<file path="config.mk">
export PLATFORM = ihp-sg13g2
export DESIGN_NAME = sliding_mean_filter
export DESIGN_NICKNAME = d
export VERILOG_FILES = /design/src/rtl/sliding_mean_pkg.sv /design/src/rtl/sliding_mean_filter_delay_line.sv /design/src/rtl/sliding_mean_filter.sv
export SDC_FILE = /design/constraint.sdc
export NUM_CORES = 1
export LEC_CHECK = 0
export ABC_AREA = 0
export BUFFER_PORTS_ARGS = -buffer_cell sg13g2_buf_2
export CAP_MARGIN = 30
export CORE_ASPECT_RATIO = 1.25
export CORE_UTILIZATION = 25
export DETAILED_ROUTE_END_ITERATION = 6
export PLACE_DENSITY_LB_ADDON = 0.12
export RECOVER_POWER = 100
export SETUP_SLACK_MARGIN = 0.4
export SKIP_LAST_GASP = 1
export SYNTH_ARGS = -nofsm -noshare
export SYNTH_HDL_FRONTEND = slang
export SYNTH_SLANG_ARGS = --single-unit
</file>
<file path="constraint.sdc">
create_clock -name clk -period 4.82 [get_ports clk]
set_input_delay 1.205 -clock clk [delete_from_list [all_inputs] [get_ports clk]]
set_output_delay 1.205 -clock clk [all_outputs]
set_load 0.005 [all_outputs]
</file>
<file path="src/rtl/sliding_mean_pkg.sv">
// Shared helpers for the sliding mean filter: window/shift/sum-width derivation
// and the parameter legality predicate used at elaboration.
package sliding_mean_pkg;

    function automatic int win_f(input int radius);
        return 32'sd2 * radius;
    endfunction

    function automatic int shift_f(input int radius);
        return $clog2(32'sd2 * radius);
    endfunction

    function automatic int sum_w_f(input int pixel_w, input int radius);
        return pixel_w + $clog2(32'sd2 * radius);
    endfunction

    // Window must be a non-zero power of two and strictly narrower than a line.
    function automatic bit params_ok(input int pixel_w, input int radius, input int frame_width);
        int win;
        win = 32'sd2 * radius;
        return (pixel_w > 32'sd0) && (radius > 32'sd0) &&
               ((win & (win - 32'sd1)) == 32'sd0) && (frame_width > win);
    endfunction

endpackage

</file>
<file path="src/rtl/sliding_mean_filter_delay_line.sv">
// Enable-gated shift register; dout is the sample written DEPTH enables ago.
module pixel_delay_line #(
    parameter int WIDTH = 8,
    parameter int DEPTH = 4
) (
    input  logic             clk,
    input  logic             reset,
    input  logic             en,
    input  logic [WIDTH-1:0] din,
    output logic [WIDTH-1:0] dout
);

    logic [DEPTH-1:0][WIDTH-1:0] taps_q;
    logic [DEPTH-1:0][WIDTH-1:0] taps_d;

    // Next-state of the tap chain
    always_comb begin
        taps_d = taps_q;
        if (en) begin
            taps_d[0] = din;
            for (int i = 1; i < DEPTH; i++) begin
                taps_d[i] = taps_q[i-1];
            end
        end else begin
            taps_d = taps_q;
        end
    end

    // Tap chain register
    always_ff @(posedge clk or posedge reset) begin
        if (reset) begin
            taps_q <= '0;
        end else begin
            taps_q <= taps_d;
        end
    end

    assign dout = taps_q[DEPTH-1];

endmodule

</file>
<file path="src/rtl/sliding_mean_filter.sv">
// Per-line sliding window mean/contrast filter, two-stage pipeline.
// Optional macro SLIDING_MEAN_ROUND_EN selects round-to-nearest averaging.
module sliding_mean_filter
    import sliding_mean_pkg::*;
#(
    parameter int PIXEL_W     = 8,
    parameter int RADIUS      = 8,
    parameter int FRAME_WIDTH = 128
) (
    input  logic               clk,
    input  logic               reset,
    input  logic [PIXEL_W:0]   pixel,
    input  logic               pixel_valid,
    output logic [PIXEL_W:0]   out_pixel,
    output logic [PIXEL_W-1:0] local_average,
    output logic [PIXEL_W:0]   local_contrast,
    output logic               out_valid
);

    localparam int WIN   = win_f(RADIUS);
    localparam int SHIFT = shift_f(RADIUS);
    localparam int SUM_W = sum_w_f(PIXEL_W, RADIUS);
    localparam int COL_W = $clog2(FRAME_WIDTH);

    if (!params_ok(PIXEL_W, RADIUS, FRAME_WIDTH)) begin : g_bad_params
        $error("sliding_mean_filter: WIN=2*RADIUS must be a power of two below FRAME_WIDTH");
    end

    logic               sof_s;
    logic [PIXEL_W-1:0] val_s;
    logic [PIXEL_W-1:0] win_tap_s;
    logic [PIXEL_W-1:0] mid_tap_s;

    assign sof_s = pixel[PIXEL_W];
    assign val_s = pixel[PIXEL_W-1:0];

    pixel_delay_line #(.WIDTH(PIXEL_W), .DEPTH(WIN)) u_win_delay (
        .clk   (clk),
        .reset (reset),
        .en    (pixel_valid),
        .din   (val_s),
        .dout  (win_tap_s)
    );

    pixel_delay_line #(.WIDTH(PIXEL_W), .DEPTH(RADIUS)) u_mid_delay (
        .clk   (clk),
        .reset (reset),
        .en    (pixel_valid),
        .din   (val_s),
        .dout  (mid_tap_s)
    );

    logic               started_q, started_d;
    logic [COL_W-1:0]   col_q, col_d;
    logic [SUM_W-1:0]   sum_q, sum_d;
    logic [PIXEL_W-1:0] centre_q, centre_d;
    logic               s1_valid_q, s1_valid_d;
    logic               s1_sol_q, s1_sol_d;

    // Stage 1: column tracking, running window sum, centre tap
    always_comb begin
        started_d  = started_q;
        col_d      = col_q;
        sum_d      = sum_q;
        centre_d   = centre_q;
        s1_valid_d = 1'b0;
        s1_sol_d   = 1'b0;
        if (pixel_valid) begin
            // A new line starts on sof, on line wrap, or on the first sample after reset.
            if (sof_s || !started_q || (col_q == COL_W'(FRAME_WIDTH - 1))) begin
                col_d = '0;
            end else begin
                col_d = col_q + COL_W'(1);
            end
            started_d = 1'b1;
            if (col_d == '0) begin
                sum_d = SUM_W'(val_s);
            end else if (col_d < COL_W'(WIN)) begin
                sum_d = sum_q + SUM_W'(val_s);
            end else begin
                sum_d = sum_q + SUM_W'(val_s) - SUM_W'(win_tap_s);
            end
            centre_d   = mid_tap_s;
            s1_valid_d = (col_d >= COL_W'(WIN - 1));
            s1_sol_d   = (col_d == COL_W'(WIN - 1));
        end else begin
            s1_valid_d = 1'b0;
        end
    end

    // Stage 1 registers
    always_ff @(posedge clk or posedge reset) begin
        if (reset) begin
            started_q  <= 1'b0;
            col_q      <= '0;
            sum_q      <= '0;
            centre_q   <= '0;
            s1_valid_q <= 1'b0;
            s1_sol_q   <= 1'b0;
        end else begin
            started_q  <= started_d;
            col_q      <= col_d;
            sum_q      <= sum_d;
            centre_q   <= centre_d;
            s1_valid_q <= s1_valid_d;
            s1_sol_q   <= s1_sol_d;
        end
    end

    logic [PIXEL_W-1:0] avg_s;
    logic [PIXEL_W:0]   con_s;
`ifdef SLIDING_MEAN_ROUND_EN
    logic [SUM_W:0]     rounded_s;
`endif

    logic [PIXEL_W:0]   out_pixel_q, out_pixel_d;
    logic [PIXEL_W-1:0] avg_q, avg_d;
    logic [PIXEL_W:0]   con_q, con_d;
    logic               out_valid_q, out_valid_d;

    // Stage 2: mean, contrast and output hold
    always_comb begin
`ifdef SLIDING_MEAN_ROUND_EN
        rounded_s = {1'b0, sum_q} + (SUM_W + 1)'(WIN / 2);
        avg_s     = PIXEL_W'(rounded_s >> SHIFT);
`else
        avg_s     = PIXEL_W'(sum_q >> SHIFT);
`endif
        con_s       = {1'b0, centre_q} - {1'b0, avg_s};
        out_valid_d = s1_valid_q;
        out_pixel_d = out_pixel_q;
        avg_d       = avg_q;
        con_d       = con_q;
        if (s1_valid_q) begin
            out_pixel_d = {s1_sol_q, centre_q};
            avg_d       = avg_s;
            con_d       = con_s;
        end else begin
            out_pixel_d = out_pixel_q;
        end
    end

    // Stage 2 registers
    always_ff @(posedge clk or posedge reset) begin
        if (reset) begin
            out_pixel_q <= '0;
            avg_q       <= '0;
            con_q       <= '0;
            out_valid_q <= 1'b0;
        end else begin
            out_pixel_q <= out_pixel_d;
            avg_q       <= avg_d;
            con_q       <= con_d;
            out_valid_q <= out_valid_d;
        end
    end

    assign out_pixel      = out_pixel_q;
    assign local_average  = avg_q;
    assign local_contrast = con_q;
    assign out_valid      = out_valid_q;

endmodule

</file>
Yosys cells after proc, flatten, opt, wreduce, memory -nomap -nowiden --
Index checks and enable logic that the tools add are counted. W data, S select, Z words.
Word-level totals: input port bits 12, bits in registers 177, output and inout bits 27
Cells by class: equality and inequality tests 2, $add $sub $neg 4, $lt $le $gt $ge 2, multiplexer cells 6, reductions and logical operators 4
Operator list (number):
- $mux W12 | 2
- $mux W7 | 2
- $add A12 B8 Y12 | 1
- $sub A12 B8 Y12 | 1
- $sub A8 B8 Y9 | 1
- $add A7 B1 Y7 const B | 1
- $eq A7 B4 Y1 const B | 1
- $eq A7 B7 Y1 const B | 1
- $ge A7 B4 Y1 const B | 1
- $logic_not A7 Y1 | 1
- $lt A7 B5 Y1 const B | 1
- $logic_or A1 B1 Y1 | 2
- $mux W1 | 2
- $logic_not A1 Y1 | 1

Depth between registers and ports, before layout --
Gate-level depths: netlist (run 1).
depth after elaboration 8, mapped depth 16

Modules after synthesis --
A second synthesis (run 1) with hierarchy kept.
Unflattened totals: cells, all modules 884, area total of the unflattened synthesis 21128.2 um^2
By module, submodules not included:
- pixel_delay_line (u_win_delay) | area an instance 9269.8 um^2, instances 1, cells each 279
- sliding_mean_filter | area an instance 7173.7 um^2, instances 1, cells each 461
- pixel_delay_line (u_mid_delay) | area an instance 4684.8 um^2, instances 1, cells each 144

Worst setup path after synthesis (run 1) --
No wires, ideal clock.
path kind input to register, start point input port pixel[1], end point register sum_q[7], stages on the path 15, setup slack 1662 ps, buffers on the path 3, required time 4704 ps, library setup time 116 ps, arrival 3042 ps, cells stage by stage buf_16 > or2_1 > a221oi_1 > buf_1 > a21o_1 > and2_1 > xnor2_1 > a221oi_1 > buf_4 > or4_1 > nand4_1 > o21ai_1 > mux2_1 > nor4_1 > or2_1
On the way: cells in the longest elaborated chain, start to end 4
Ends and longest elaborated chain:
- start, declared | RTL line sliding_mean_filter.sv:12 | input logic [PIXEL_W:0] pixel,
- $add A12 B8 Y12 (*) | RTL line sliding_mean_filter.sv:79, sliding_mean_filter.sv:81
- $sub A12 B8 Y12 | RTL line sliding_mean_filter.sv:81 | sum_d = sum_q + SUM_W'(val_s) - SUM_W'(win_tap_s);
- $mux W12 (*) | RTL line sliding_mean_filter.sv:78 | end else if (col_d < COL_W'(WIN)) begin
- $mux W12 (*) | RTL line sliding_mean_filter.sv:76 | if (col_d == '0) begin
- end signal, assigned | RTL line sliding_mean_filter.sv:103 | sum_q <= sum_d;
- end, declared | RTL line sliding_mean_filter.sv:55 | logic [SUM_W-1:0] sum_q, sum_d;
Every way passes the cells marked *; elsewhere a longest branch is shown, timed or not. A chain may end at the register's enable or synchronous reset.

Final worst setup path (run 1) --
start point input port pixel[1], end point register sum_q[9]
Same word-level chain as after synthesis.

==> impl_metrics.py, run 1 <==
metrics = {
    "placed_design": {
        "dpl_cell_area_um2": 15900,
        "io_buffers": 38,
        "dp_hpwl_um": 20600,
        "place_inst": 809,
        "gp_congestion": 0.440,
        "dp_slack_ns": 0.979,
    },
    "route": {
        "wl_metal2_um": 16000,
        "drc": 0,
        "ant_nets": 0,
        "vias": 5808,
        "drtIter0Drc": 269,
        "wl_um": 28000,
        "vias_per_cell": 6.65,
        "wl_metal4_um": 170,
        "firstDrtPassIters": 4,
        "metal3WireLength_um": 11800,
        "wl_per_cell_um": 32.1,
    },
    "floorplan": {
        "tap-cell-count": 0,
        "rows": 73,
        "die_area_um2": 81600,
        "ioPinCount": 39,
        "start_util_pct": 25.4,
        "design.core.area_um2": 61700,
        "fp.dieW_um": 259,
        "die_h_um": 315,
    },
    "clock_network": {
        "root_buffer": "buf_8",
        "cts_buffers": 49,
        "ctsHoldBuffers": 0,
        "clock_latency_ns": 0.37,
        "cts.sinks": 177,
        "tritoncts": "done",
        "cts_max_level": 5,
        "clockBufferDepth": 3,
        "cts.clk_slew.worst_paths_ns": 0.03,
        "cts_setup_buffers": 0,
        "cts_resized": 0,
    },
    "layout": {
        "ff_latch_area_um2": 8670,
        "fin_util_pct": 28.3,
        "area_growth_pct": 11.1,
        "fillers": 4075,
        "multi_input_area_um2": 6290,
        "antenna-diode-count": 0,
        "nNetsFinal": 872,
        "finish.instance_area_um2": 17400,
        "fin_cells": 873,
        "drive_above_1_share_pct": 7.22,
    },
    "global_route": {
        "grt_pass1_vias": 6288,
        "grt_pass1_wl_um": 44300,
        "grt_usage_pct": 4.67,
        "antenna_found_initial": 0,
        "grt.overflow.total": 0,
        "grt_max_degree": 17,
    },
    "sta": {
        "tns_ns": 0,
        "tightestPinTransition_ns": 0.602,
        "fin_crit_sh_pct": 74.6,
        "grt_setup_unrepaired": "no",
        "skew_ns": 0.00795,
        "setup_slack_ns": 1.22,
        "drv_slew": 0,
        "fmax_ghz": 0.278,
        "slew-limit-headroom_pct": 76.0,
        "fin_crit_ns": 3.60,
        "drv_fanout": 1,
        "finalHoldViolations": 0,
        "setup_violations": 0,
    },
    "run": {
        "max_cap_violations": 0,
    },
    "yosys": {
        "yosysWarningCount": 1,
        "synth_seq_area_share_pct": 55.3,
        "synth_cells": 765,
        "synth_seq_cells": 177,
        "synth_top_area_share_pct": 55.3,
        "synth_nets": 777,
        "yosys-top-cells-area": "dfrbpq_1 (55%), mux2_1 (18%), o21ai_1 (2.7%), xnor2_1 (2.5%), nor2_1 (2.1%)",
        "syn_area_um2": 15700,
        "synth-main-ff-cell": "dfrbpq_1",
        "ys_types": 39,
        "synth_top_area_cell": "dfrbpq_1",
        "synth.avg_cell_area_um2": 20.5,
    },
    "critical_path": {
        "crit_path_top_delay_cell": "a221oi_1",
        "worst-path-stages": 13,
        "crit_fanout": 8,
        "crit_family": "compound AO/OA/AOI/OAI gates",
        "path_cells": "buf_1 > or2_1 > a221oi_1 > a21o_1 > and2_1 > xnor2_1 > a221oi_1 > o21ai_1 > or3_2 > and3_1 > nor3_1 > a221oi_1 > or4_1",
        "rr_worst_depth": 12,
        "start_kind": "input port",
        "worst_setup_path_end_kind": "flop",
        "criticalPathCategory": "input port to flop",
        "crit_arrival_ns": 3.85,
        "path_buf_inv": 1,
        "crit_path_frequent_cell": "a221oi_1",
        "critPathRequiredTime_ns": 5.07,
        "slowest_delay_ns": 0.52,
    },
    "power": {
        "power_density_nw_per_um2": 297,
        "leakagePower_nw": 2870,
        "vdd_ir_drop_max_v": 0.00456,
    },
    "min_path": {
        "hold_class": "flop to flop",
        "hold-path-cell-count": 2,
    },
    "outcome": {
        "violations": "max-fanout violations",
        "status": "finished, violations left",
    },
}
## worst min-delay path, delay by kind of cell, from the launching register on
kind	cells	cell delay, ns
flops	1	0.18
simple gates	1	0.04
compound gates	1	0.04
## registers in the layout, summed over array words and instances (netlist names), 7 cells and up
register	count
centre_q	8
col_q	7
local_average	8
local_contrast	9
out_pixel	9
sum_q	12
u_mid_delay.dout	8
u_mid_delay.taps_q	40
u_win_delay.dout	8
u_win_delay.taps_q	64
## Yosys cell counts, types with 4 or more instances
cell / instances
o21ai_1: 47
mux2_1: 152
nor2_1: 46
nor4_1: 10
dfrbpq_1: 177
a21o_1: 10
or3_1: 6
nor3_1: 11
nand3_1: 16
and2_1: 13
inv_1: 18
and4_1: 4
xor2_1: 6
or4_1: 4
or2_1: 10
and3_1: 5
a21oi_1: 29
xnor2_1: 27
nand2_1: 43
nor2b_1: 10
buf_1: 45
nand4_1: 10
nand2b_1: 13
nand3b_1: 5
a22oi_1: 12
buf_2: 10
buf_8: 5
a221oi_1: 7
## cell type report
cell class                      count  area share [%]
Sequential cell                   177            49.7
Timing Repair Buffer              108            4.58
Clock inverter                     15           0.468
Inverter                           18           0.562
Clock buffer                       49            8.62
Multi-Input combinational cell    506            36.0
## through the flow
stage / hold slack [ns] / total power, mW
3_5_place_dp: 0.281 / 3.73
2_1_floorplan: 0.191 / 3.52
3_3_place_gp: 0.277 / 3.72
6_report: 0.288 / 5.17
4_1_cts: 0.262 / 5.24
5_1_grt: 0.310 / 5.43
## cell usage in the layout (no fill, tap or decap), types with 13 or more instances in the layout
master	count
and2_1	14
buf_1	100
buf_16	16
inv_1	33
nand2_1	43
nor2_1	47
dfrbpq_1	177
nand2b_1	13
xnor2_1	27
mux2_1	152
a21oi_1	29
nand3_1	16
o21ai_1	47
buf_8	33
## path summary, 6_finish.rpt
path	startpoint	end	slack, ns
min in group asynchronous	reset	u_win_delay.taps_q[80]$_DFFE_PP0P_	1.23
hold / removal	local_contrast[4]$_DFFE_PP0P_	local_contrast[4]$_DFFE_PP0P_	0.29
setup reg to reg	sum_q[1]$_DFFE_PP0P_	sum_q[9]$_DFFE_PP0P_	1.96
setup / recovery	pixel[1]	sum_q[9]$_DFFE_PP0P_	1.22
max in group asynchronous	reset	u_win_delay.taps_q[112]$_DFFE_PP0P_	2.56
hold reg to reg	local_contrast[4]$_DFFE_PP0P_	local_contrast[4]$_DFFE_PP0P_	0.29
## power by group
group | switching (mW) | internal (mW)
clock network | 0.490 | 0.994
registers | 0.226 | 2.58
logic | 0.419 | 0.467
total | 1.14 | 4.04
## cell families (layout without fill, tap and decap cells)
kind of cell    after synthesis  after routing  synth area share, %
xor+xnor                     33             33                 3.05
buf+inv                      82            190                 4.60
simple gates                214            214                 12.5
compound gates              106            106                 6.77
flops                       177            177                 55.3
mux                         153            153                 17.8
## per-layer routing
layer	vias to the layer above	part of all wire (%)	track usage (%)
Metal5	-	0	0
Metal4	0	0.61	0
Metal3	38	42	7.09
Metal2	2746	57	12.0
Metal1	3024	-	-
No activity file was read; power rests on OpenSTA's default activity.
==> run 2, diff against run 1 <==
Clock period 4.82 ns to 3.3 ns, I/O delays scaled along.
==> impl_metrics.py, run 2 (same netlist as run 1, synthesis figures left out) <==
metrics = {
    "floorplan": {
        "rows": 73,
        "die_area_um2": 81600,
        "design.core.area_um2": 61700,
        "die_h_um": 315,
        "tap-cell-count": 0,
        "start_util_pct": 25.4,
        "ioPinCount": 39,
        "fp.dieW_um": 259,
    },
    "critical_path": {
        "worst_setup_path_end_kind": "flop",
        "reg2reg_from": "sum_q[1]$_DFFE_PP0P_",
        "critPathRequiredTime_ns": 3.56,
        "path_cells": "buf_1 > a22oi_1 > or3_1 > and4_1 > a221oi_1 > a21o_2 > a221oi_1 > buf_1 > o21ai_1 > or3_2 > nand3_1 > nand2_1 > mux2_1 > or3_1",
        "path_buf_inv": 2,
        "crit_arrival_ns": 3.17,
        "crit_start": "pixel[1]",
        "criticalPathCategory": "input port to flop",
        "crit_fanout": 8,
        "slowest_delay_ns": 0.31,
        "crit_family": "compound AO/OA/AOI/OAI gates",
        "crit_path_top_delay_cell": "a221oi_1",
        "start_kind": "input port",
    },
    "layout": {
        "fillers": 4065,
        "final_cell_mix": "dfrbpq_1 (177), mux2_1 (152), buf_1 (107)",
        "mostFrequentLayoutCell": "dfrbpq_1",
        "drive_above_1_share_pct": 7.48,
        "largest_reg_flops": 64,
        "area_growth_pct": 11.6,
        "regMostFlops": "u_win_delay.taps_q",
        "antenna-diode-count": 0,
        "ff_latch_area_um2": 8670,
        "nNetsFinal": 881,
        "fin_util_pct": 28.4,
        "multi_input_area_um2": 6290,
        "reg_top3": "u_win_delay.taps_q: 64 flops, u_mid_delay.taps_q: 40 flops, sum_q: 12 flops",
    },
    "outcome": {
        "violations": "max-fanout violations",
        "status": "finished, violations left",
    },
    "sta": {
        "setup_violations": 0,
        "drv_slew": 0,
        "fmax_ghz": 0.345,
        "tns_ns": 0,
        "tightestPinTransition_ns": 0.402,
        "skew_ns": 0.00960,
        "finalHoldViolations": 0,
        "drv_fanout": 1,
        "fin_crit_sh_pct": 87.9,
        "slew-limit-headroom_pct": 84.0,
        "fin_crit_ns": 2.90,
        "grt_setup_unrepaired": "no",
    },
    "clock_network": {
        "cts.clk_slew.worst_paths_ns": 0.03,
        "cts.sinks": 177,
        "cts_buffers": 49,
        "tritoncts": "done",
        "cts_resized": 0,
        "clock_latency_ns": 0.38,
        "cts_max_level": 5,
        "clockBufferDepth": 3,
        "root_buffer": "buf_8",
    },
    "route": {
        "drc": 0,
        "ant_nets": 0,
        "vias": 5916,
        "drtIter0Drc": 250,
        "wl_um": 28500,
        "vias_per_cell": 6.71,
        "wl_per_cell_um": 32.3,
        "firstDrtPassIters": 4,
    },
    "global_route": {
        "grt_pass1_vias": 6235,
        "grt_pass1_wl_um": 44200,
        "antenna_found_initial": 0,
        "grt.overflow.total": 0,
        "grt_max_degree": 17,
        "grt_usage_pct": 4.68,
    },
    "power": {
        "leakagePower_nw": 2870,
        "vdd_ir_drop_max_v": 0.00465,
        "power_density_nw_per_um2": 432,
        "finalPower_mw": 7.58,
    },
    "placed_design": {
        "gp_congestion": 0.455,
        "io_buffers": 38,
        "dp_hpwl_um": 21200,
    },
    "run": {
        "max_cap_violations": 0,
    },
    "min_path": {
        "worstHoldStart": "local_contrast[4]$_DFFE_PP0P_",
        "hold_class": "flop to flop",
    },
}
[run 2: stage by stage]
step           setup WS, ns  cells  area (um^2)  hold slack, ns
2_1_floorplan         0.522    765        15700           0.191
3_3_place_gp          0.102    815        16000           0.280
3_5_place_dp          0.104    815        16000           0.283
4_1_cts               0.532    879        17600           0.293
5_1_grt               0.222    882        17500           0.313
6_report              0.398    882        17500           0.285
[run 2: layer usage]
layer	GRT usage (%)	routed length, um	vias to the layer above	part of all wire [%]
Metal5	0	16	-	0.056
Metal4	0.0941	536	4	1.9
Metal3	7.23	12000	112	42
Metal2	11.8	15900	2745	56
Metal1	-	-	3055	-
[run 2: final timing paths]
| path | end | slack, ns | cells after the start |
|---|---|---|---|
| worst max-delay path | sum_q[11]$_DFFE_PP0P_ | 0.40 | 14 |
| worst min-delay path | local_contrast[4]$_DFFE_PP0P_ | 0.28 | 2 |
| worst max register to register | sum_q[11]$_DFFE_PP0P_ | 0.74 | 13 |
| worst min register to register | local_contrast[4]$_DFFE_PP0P_ | 0.28 | 2 |
| max in group asynchronous | out_valid$_DFF_PP0_ | 1.67 | 6 |
| min in group asynchronous | u_mid_delay.dout[4]$_DFFE_PP0P_ | 0.96 | 3 |
[run 2: layout make-up]
class | instances | share of cell area (%)
sequential | 177 | 49.5
multi-input combinational | 506 | 35.9
clock buffer | 49 | 8.59
timing repair buffer | 117 | 4.98
inverter | 18 | 0.559
clock inverter | 15 | 0.466
[run 2: worst reg2reg max path, stage by stage, from the launching register on]
cell,delay (ns)
dfrbpq_1,0.26
a22oi_1,0.16
or3_1,0.21
and4_1,0.10
a221oi_1,0.31
a21o_2,0.21
a221oi_1,0.08
buf_1,0.18
o21ai_1,0.18
or3_2,0.13
nand3_1,0.17
nand2_1,0.15
mux2_1,0.19
or3_1,0.12
[run 2: timing repair]
| action | 4_1_cts | 5_1_grt |
|---|---|---|
| setup buffers | 0 | 3 |
| hold buffers | 0 | 0 |
| endpoints found under the setup margin | 0 | 3 |
[run 2: power by group]
part           internal (mW)  switching (mW)  total (mW)
sequential              3.76           0.344        4.11
combinational          0.691           0.611        1.30
clock                   1.45           0.713        2.17
